<file path="src/rtl/uart_tx_buffered.sv">
// 8N1 UART transmitter fed by a small write FIFO; queued bytes go out back-to-back.
// State | meaning: IDLE = line high, waiting for FIFO data; XMIT = frame on the line.
module uart_tx_buffered #(
  parameter int BAUD_DIV = 2604,
  parameter int DEPTH    = 4
) (
  input  logic       clk,
  input  logic       rst_n,
  input  logic       trmt,
  input  logic [7:0] tx_data,
  output logic       TX,
  output logic       tx_done,
  output logic       fifo_full,
  output logic       tx_busy
);

  localparam int PW = $clog2(DEPTH);
  localparam int BW = $clog2(BAUD_DIV);
  localparam logic [BW-1:0] BAUD_LAST = BW'(BAUD_DIV - 1);
  localparam logic [PW:0]   FULL_CNT  = (PW + 1)'(DEPTH);

  typedef enum logic {IDLE, XMIT} state_t;

  state_t        state, state_nxt;
  logic [7:0]    mem [DEPTH];
  logic [PW-1:0] wr_ptr, rd_ptr;
  logic [PW:0]   count;
  logic          push, pop;
  logic [9:0]    shreg, shreg_nxt, frame_load;
  logic [BW-1:0] baud_cnt, baud_nxt;
  logic [3:0]    bit_cnt, bit_nxt;
  logic          done_nxt, baud_tc, fifo_nempty;

  assign fifo_full   = (count == FULL_CNT);
  assign fifo_nempty = (count != '0);
  assign push        = trmt & ~fifo_full;
  assign baud_tc     = (baud_cnt == BAUD_LAST);
  assign frame_load  = {1'b1, mem[rd_ptr], 1'b0};
  assign TX          = shreg[0];

  // FIFO storage needs no reset; occupancy is governed by count and pointers
  always_ff @(posedge clk) begin
    if (push) mem[wr_ptr] <= tx_data;
  end

  always_comb begin
    state_nxt = state;
    shreg_nxt = shreg;
    baud_nxt  = baud_cnt;
    bit_nxt   = bit_cnt;
    pop       = 1'b0;
    done_nxt  = 1'b0;
    case (state)
      IDLE: begin
        if (fifo_nempty) begin
          pop       = 1'b1;
          shreg_nxt = frame_load;
          baud_nxt  = '0;
          bit_nxt   = '0;
          state_nxt = XMIT;
        end
      end
      XMIT: begin
        if (!baud_tc) begin
          baud_nxt = baud_cnt + 1'b1;
        end else if (bit_cnt == 4'd9) begin
          // last stop-bit cycle: chain straight into the next queued byte if any
          done_nxt = 1'b1;
          baud_nxt = '0;
          bit_nxt  = '0;
          if (fifo_nempty) begin
            pop       = 1'b1;
            shreg_nxt = frame_load;
          end else begin
            shreg_nxt = {1'b1, shreg[9:1]};
            state_nxt = IDLE;
          end
        end else begin
          baud_nxt  = '0;
          shreg_nxt = {1'b1, shreg[9:1]};
          bit_nxt   = bit_cnt + 1'b1;
        end
      end
      default: state_nxt = IDLE;
    endcase
  end

  always_ff @(posedge clk or negedge rst_n) begin
    if (!rst_n) begin
      state    <= IDLE;
      shreg    <= '1;
      baud_cnt <= '0;
      bit_cnt  <= '0;
      wr_ptr   <= '0;
      rd_ptr   <= '0;
      count    <= '0;
      tx_done  <= 1'b0;
      tx_busy  <= 1'b0;
    end else begin
      state    <= state_nxt;
      shreg    <= shreg_nxt;
      baud_cnt <= baud_nxt;
      bit_cnt  <= bit_nxt;
      tx_done  <= done_nxt;
      tx_busy  <= (state == XMIT) | fifo_nempty;
      if (push) wr_ptr <= wr_ptr + 1'b1;
      if (pop)  rd_ptr <= rd_ptr + 1'b1;
      case ({push, pop})
        2'b10:   count <= count + 1'b1;
        2'b01:   count <= count - 1'b1;
        default: count <= count;
      endcase
    end
  end

endmodule
</file>
<file path="config.mk">
export PLATFORM = asap7
export DESIGN_NAME = uart_tx_buffered
export DESIGN_NICKNAME = d
export VERILOG_FILES = /design/src/rtl/uart_tx_buffered.sv
export SDC_FILE = /design/constraint.sdc
export NUM_CORES = 1
export LEC_CHECK = 0
export ABC_AREA = 1
export BUFFER_PORTS_ARGS = -buffer_cell BUFx2_ASAP7_75t_R
export CORE_MARGIN = 1.2
export CORE_UTILIZATION = 40
export CORNER = BC
export DETAILED_ROUTE_END_ITERATION = 6
export PLACE_DENSITY = 0.57
export SYNTH_ARGS = -nofsm -noshare
export SYNTH_HDL_FRONTEND = slang
export SYNTH_SLANG_ARGS = --single-unit
</file>
<file path="constraint.sdc">
# times in ps, capacitances in fF
create_clock -name clk -period 290 [get_ports clk]
set_input_delay 14.5 -clock clk [delete_from_list [all_inputs] [get_ports clk]]
set_output_delay 14.5 -clock clk [all_outputs]
set_load 1 [all_outputs]
</file>
==> impl_metrics.toml, run 1 <==
[setup_path]
required_ps = 323
crit_fanout = 18
critPathLaunch = "state"
arrival_ps = 269
crit_end = "bit_cnt[2]"
r2r_end = "bit_cnt[2]"
startpoint_type = "register"
crit_path_end_kind = "register"
rr_worst_depth = 5
worstReg2RegStart = "state"
rrSetupSlack_ps = 54
critical_path_class = "reg -> reg"

[final_layout]
multiInputGateArea_um2 = 24.6
layout_commonest_cell = "INVx1"
drive_gt1_frac = 0.248
n_antenna_cell = 0
final_cell_mix = "INVx1, AO21x1, NOR2x1"
ff_latch_area_um2 = 22.6
fillers = 686
stdcell_count = 546
final_nets = 470
area_delta_synth_final_pct = 12.9

[clocking]
numCtsBuffers = 9
cts_root_buf = "BUFx4"
clk_latency_ps = 47
cts_max_path_buffers = 2
clk_pin_slew_ps = 15
postCtsSetupBuffers = 0
htreeDepth = 3
cts_tree = "done"
cts_sinks = 67
ctsResizeCount = 0
cts-hold-fix-buffers = 8

[timing]
slew_headroom = 0.598
tns_ps = 0
max_freq_ghz = 4.24
slew_violations = 0
min_period_over_period = 0.812
grt_setup_unrepaired = "no"
finalSetupViolCount = 0
worst_pin_slew_ps = 129
hold_viol_final = 0
period_needed_ps = 236
clock_skew_ps = 2.83

[drt]
viasPerCell = 5.97
drtAntennaViolNets = 0
dr_wl_m4_um = 53
drtIter0Drc = 66
wl_per_cell_um = 1.57
drt-pass1-iter-count = 4
wl_m3_um = 385
remaining_drc_errors = 0
wl_um = 858
vias = 3258
drt-m2-wl_um = 393

[power_and_ir_drop]
power_density_nw_per_um2 = 22100
max-vdd-ir-drop_v = 0.00552
leakage_nw = 31.4

[outcome]
outcome = "completed"

[global_route]
grt_pass1_wl_um = 1420
grt_pass1_vias = 3006
overflow = 0
grt_use_total = 0.0591
grt_max_degree = 36

[floorplan]
coreArea_um2 = 126
start_util = 0.413
fp.dieH_um = 13.8
ios = 15
die_x_um = 13.8
rows = 41
design.die.area_um2 = 190

[synth]
ys_top_cells_by_area = "DFFASRHQNx1, DFFHQNx1, AO21x1"
synth_cell_types = 34
synth_top_area_cell = "DFFASRHQNx1"
async_flop_share = 0.522
syn_area_um2 = 51.9
ys_warn_count = 1
netlist_instances = 399
synth.avg_cell_area_um2 = 0.130
synth_top_cell_area_share = 0.256
ys_ff_latch = 67
synth_ff_type = "DFFASRHQNx1"
ys_seq_area_frac = 0.436

[min_path]
hp-class = "in -> async"

[placed_design]
port_buffers = 14
numPlacedInstances = 521
hpwl_um = 589
gp_congestion = 0.525

[run]
maxCapViolations = 0
## where the power goes
group	internal, mW	switching (mW)	total [mW]	leakage, nW
combinational	0.207	0.230	0.437	21.1
clock	0.149	0.128	0.277	1.53
sequential	0.499	0.0795	0.579	8.77
total	0.855	0.437	1.29	31.4
## per-layer routing
metal	part of all wire	track usage	vias to the layer above
M1	-	-	1353
M2	0.46	0.146	1770
M3	0.45	0.104	114
M4	0.062	0.0165	21
M5	0.030	0.0254	0
M6	0	0	0
M7	0	0	-
## registers in the layout, summed over array words and instances (netlist names)
name and count:
mem 32, baud_cnt 12, shreg 9, bit_cnt 4, count 3, rd_ptr 2, wr_ptr 2, state 1
tx_busy 1, tx_done 1
## how the worst min path moves through the flow
stage | startpoint | cells after the start | endpoint | slack (ps)
after floorplan | rst_n | 0 | shreg[0] | -11
after global placement | tx_data[5] | 2 | mem[3][5] | 34
after detailed placement | tx_data[5] | 2 | mem[3][5] | 34
after CTS | tx_data[1] | 4 | mem[2][1] | 1
after global routing | tx_data[0] | 4 | mem[3][0] | 2
final | rst_n | 2 | baud_cnt[3] | 1
## critical path, cell delays in order, from the launching register on
cell	delay [ps]
DFFASRHQNx1	57
INVx1	45
AOI21x1	43
BUFx3	37
NAND2x1	19
AND3x1	19
## area by class of cell
type                    instances  area share
multi-input cells             242       0.420
flip-flops and latches         67       0.386
inverters                      76      0.0585
well taps                      82      0.0408
repair buffers                 28      0.0361
clock buffers                  13      0.0286
tie cells                      35      0.0261
clock inverters                 3     0.00373
## cell usage after synthesis (all sizes together), types with 5 or more instances
master and n:
DFFASRHQN 35, NAND3 6, AND3 10, XOR2 8, NOR2 49, AO32 5, OA21 41, AO21 50
OAI21 5, DFFHQN 32, AOI21 7, INV 76, AND2 6, NAND2 41, BUF 13
## stage by stage
stage	utilization	setup WS, ps	area [µm²]	hold slack (ps)	total power, mW
6_report	0.467	54.4	58.6	1.17	1.29
5_1_grt	0.467	43.6	58.6	1.52	1.34
4_1_cts	0.466	53.6	58.5	1.00	1.30
3_5_place_dp	0.446	55.9	56.0	33.9	1.02
3_3_place_gp	0.446	60.4	56.0	33.9	1.02
2_1_floorplan	-	89.1	53.4	-11.3	0.990
## cell families after synthesis
logic type | synth area share
AOI/OAI and AO/OA | 0.222
and+or+nand+nor | 0.224
other | 0.000843
buffers and inverters | 0.0891
xor gates and xnor gates | 0.0281
DFF | 0.436
(Power assumes the default switching activity.)
==> inputs of run 2 (changes only) <==
Clock period 290 ps to 240 ps, I/O delays scaled along.
==> run 2 against run 1 <==
Routed wire length grew 3.1%; total power increased by 25%; clock skew up 0.42 ps; sequential cell count unchanged; critical path type unchanged; critical endpoint is now count[2].
==> impl_metrics.toml, run 2 (synthesis gave the netlist of run 1 again) <==
[drt]
remaining_drc_errors = 0
drt-pass1-iter-count = 3
wl_per_cell_um = 1.59
drtIter0Drc = 66
viasPerCell = 6.05
drtAntennaViolNets = 0
wl_m3_um = 409
drt-m2-wl_um = 398
vias = 3369
dr_wl_m4_um = 50
wl_um = 885

[placed_design]
hpwl_um = 596
gp_congestion = 0.537
post-place-ws_ps = 20.5
port_buffers = 14

[timing]
slew_headroom = 0.719
period_needed_ps = 221
clock_skew_ps = 3.24
max_freq_ghz = 4.52
hold_viol_final = 0
worst_pin_slew_ps = 89.9
grt_setup_unrepaired = "no"
slew_violations = 0
finalSetupViolCount = 0
min_period_over_period = 0.922
tns_ps = 0
setup_ws_ps = 18.8

[setup_path]
required_ps = 273
crit_fanout = 12
critical_path_class = "reg -> reg"
startpoint_type = "register"
rrSetupSlack_ps = 19
arrival_ps = 255
crit_path_end_kind = "register"

[power_and_ir_drop]
leakage_nw = 32.6
max-vdd-ir-drop_v = 0.00630
power_density_nw_per_um2 = 27100

[run]
maxCapViolations = 0

[final_layout]
final_cell_mix = "INVx1, AO21x1, NOR2x1"
final_nets = 481
regMostFlops = "mem"
layout_commonest_cell = "INVx1"
drive_gt1_frac = 0.265
n_antenna_cell = 0
reg.largest.list = "mem x32, baud_cnt x12, shreg x9"
largest_reg_flops = 32
fillers = 669
area_delta_synth_final_pct = 15.4

[clocking]
numCtsBuffers = 9
clk_pin_slew_ps = 17
clk_latency_ps = 47
cts_tree = "done"
cts_max_path_buffers = 2
cts_root_buf = "BUFx4"
ctsResizeCount = 0
cts_sinks = 67
htreeDepth = 3

[outcome]
outcome = "completed"

[global_route]
grt_use_total = 0.0596
grt_pass1_wl_um = 1440
overflow = 0
grt_max_degree = 21
grt_pass1_vias = 3054

[floorplan]
design.die.area_um2 = 190
fp.dieH_um = 13.8
ios = 15
die_x_um = 13.8
coreArea_um2 = 126
start_util = 0.413
rows = 41

[min_path]
hp-class = "in -> reg"
run 2: cell types whose count changed in the layout (fill, tap and decap cells not counted), sizes merged:
| cell | delta |
|---|---|
| BUF | +12 |
| INV | -1 |
run 2: power by group:
part	switching (mW)	internal [mW]
Clock	0.160	0.225
Sequential	0.0929	0.603
Combinational	0.284	0.256
Total	0.537	1.08
run 2: worst paths after layout:
kind	start	cells after the start	end
worst max-delay path	baud_cnt[0]	9	count[2]
worst min-delay path	tx_data[6]	4	mem[3][6]
worst max register to register	baud_cnt[0]	9	count[2]
worst min register to register	baud_cnt[11]	1	baud_cnt[11]
max in group asynchronous	rst_n	5	rd_ptr[0]
min in group asynchronous	rst_n	4	bit_cnt[2]
run 2: layer usage:
metal / GRT usage / vias up / part of all wire
M7: 0 / - / 0
M6: 0 / 0 / 0
M5: 0.0259 / 0 / 0.031
M4: 0.0163 / 21 / 0.056
M3: 0.107 / 107 / 0.46
M2: 0.144 / 1868 / 0.45
M1: - / 1373 / -
run 2: timing repair:
item                                   4_1_cts  5_1_grt
hold buffers                                15        1
endpoints found under the hold margin       49        1
setup buffers                                0        0
run 2: final cells by class:
cell class                      instances  area [µm²]  area share
Inverter                               76        3.43      0.0572
Multi-Input combinational cell        242        24.6       0.411
Clock buffer                           14        2.06      0.0343
Sequential cell                        67        22.6       0.378
Tap cell                               82        2.39      0.0400
Clock inverter                          2       0.146     0.00244
Timing Repair Buffer                   39        3.09      0.0516
Tie cell                               35        1.53      0.0256
run 2: critical path: stages, from the launching register on:
cell	delay (ps)
DFFASRHQNx1	57
NOR2x2	17
INVx2	10
NOR2x1	10
NAND3x1	11
AOI21x1	42
NAND2x1	24
NOR3x1	14
OAI21x1	9
NAND2x1	11
run 2: metrics by stage:
stage          power [mW]  hold WS [ps]  cell area [µm²]  instances   util
6_report             1.62          4.87             59.9        557  0.477
5_1_grt              1.68          2.24             59.9        557  0.477
4_1_cts              1.63        0.0425             59.8        556  0.476
3_5_place_dp         1.24          32.0             56.5        525  0.450
3_3_place_gp         1.24          31.9             56.5        525  0.450
2_1_floorplan        1.20         -13.8             53.4        433      -
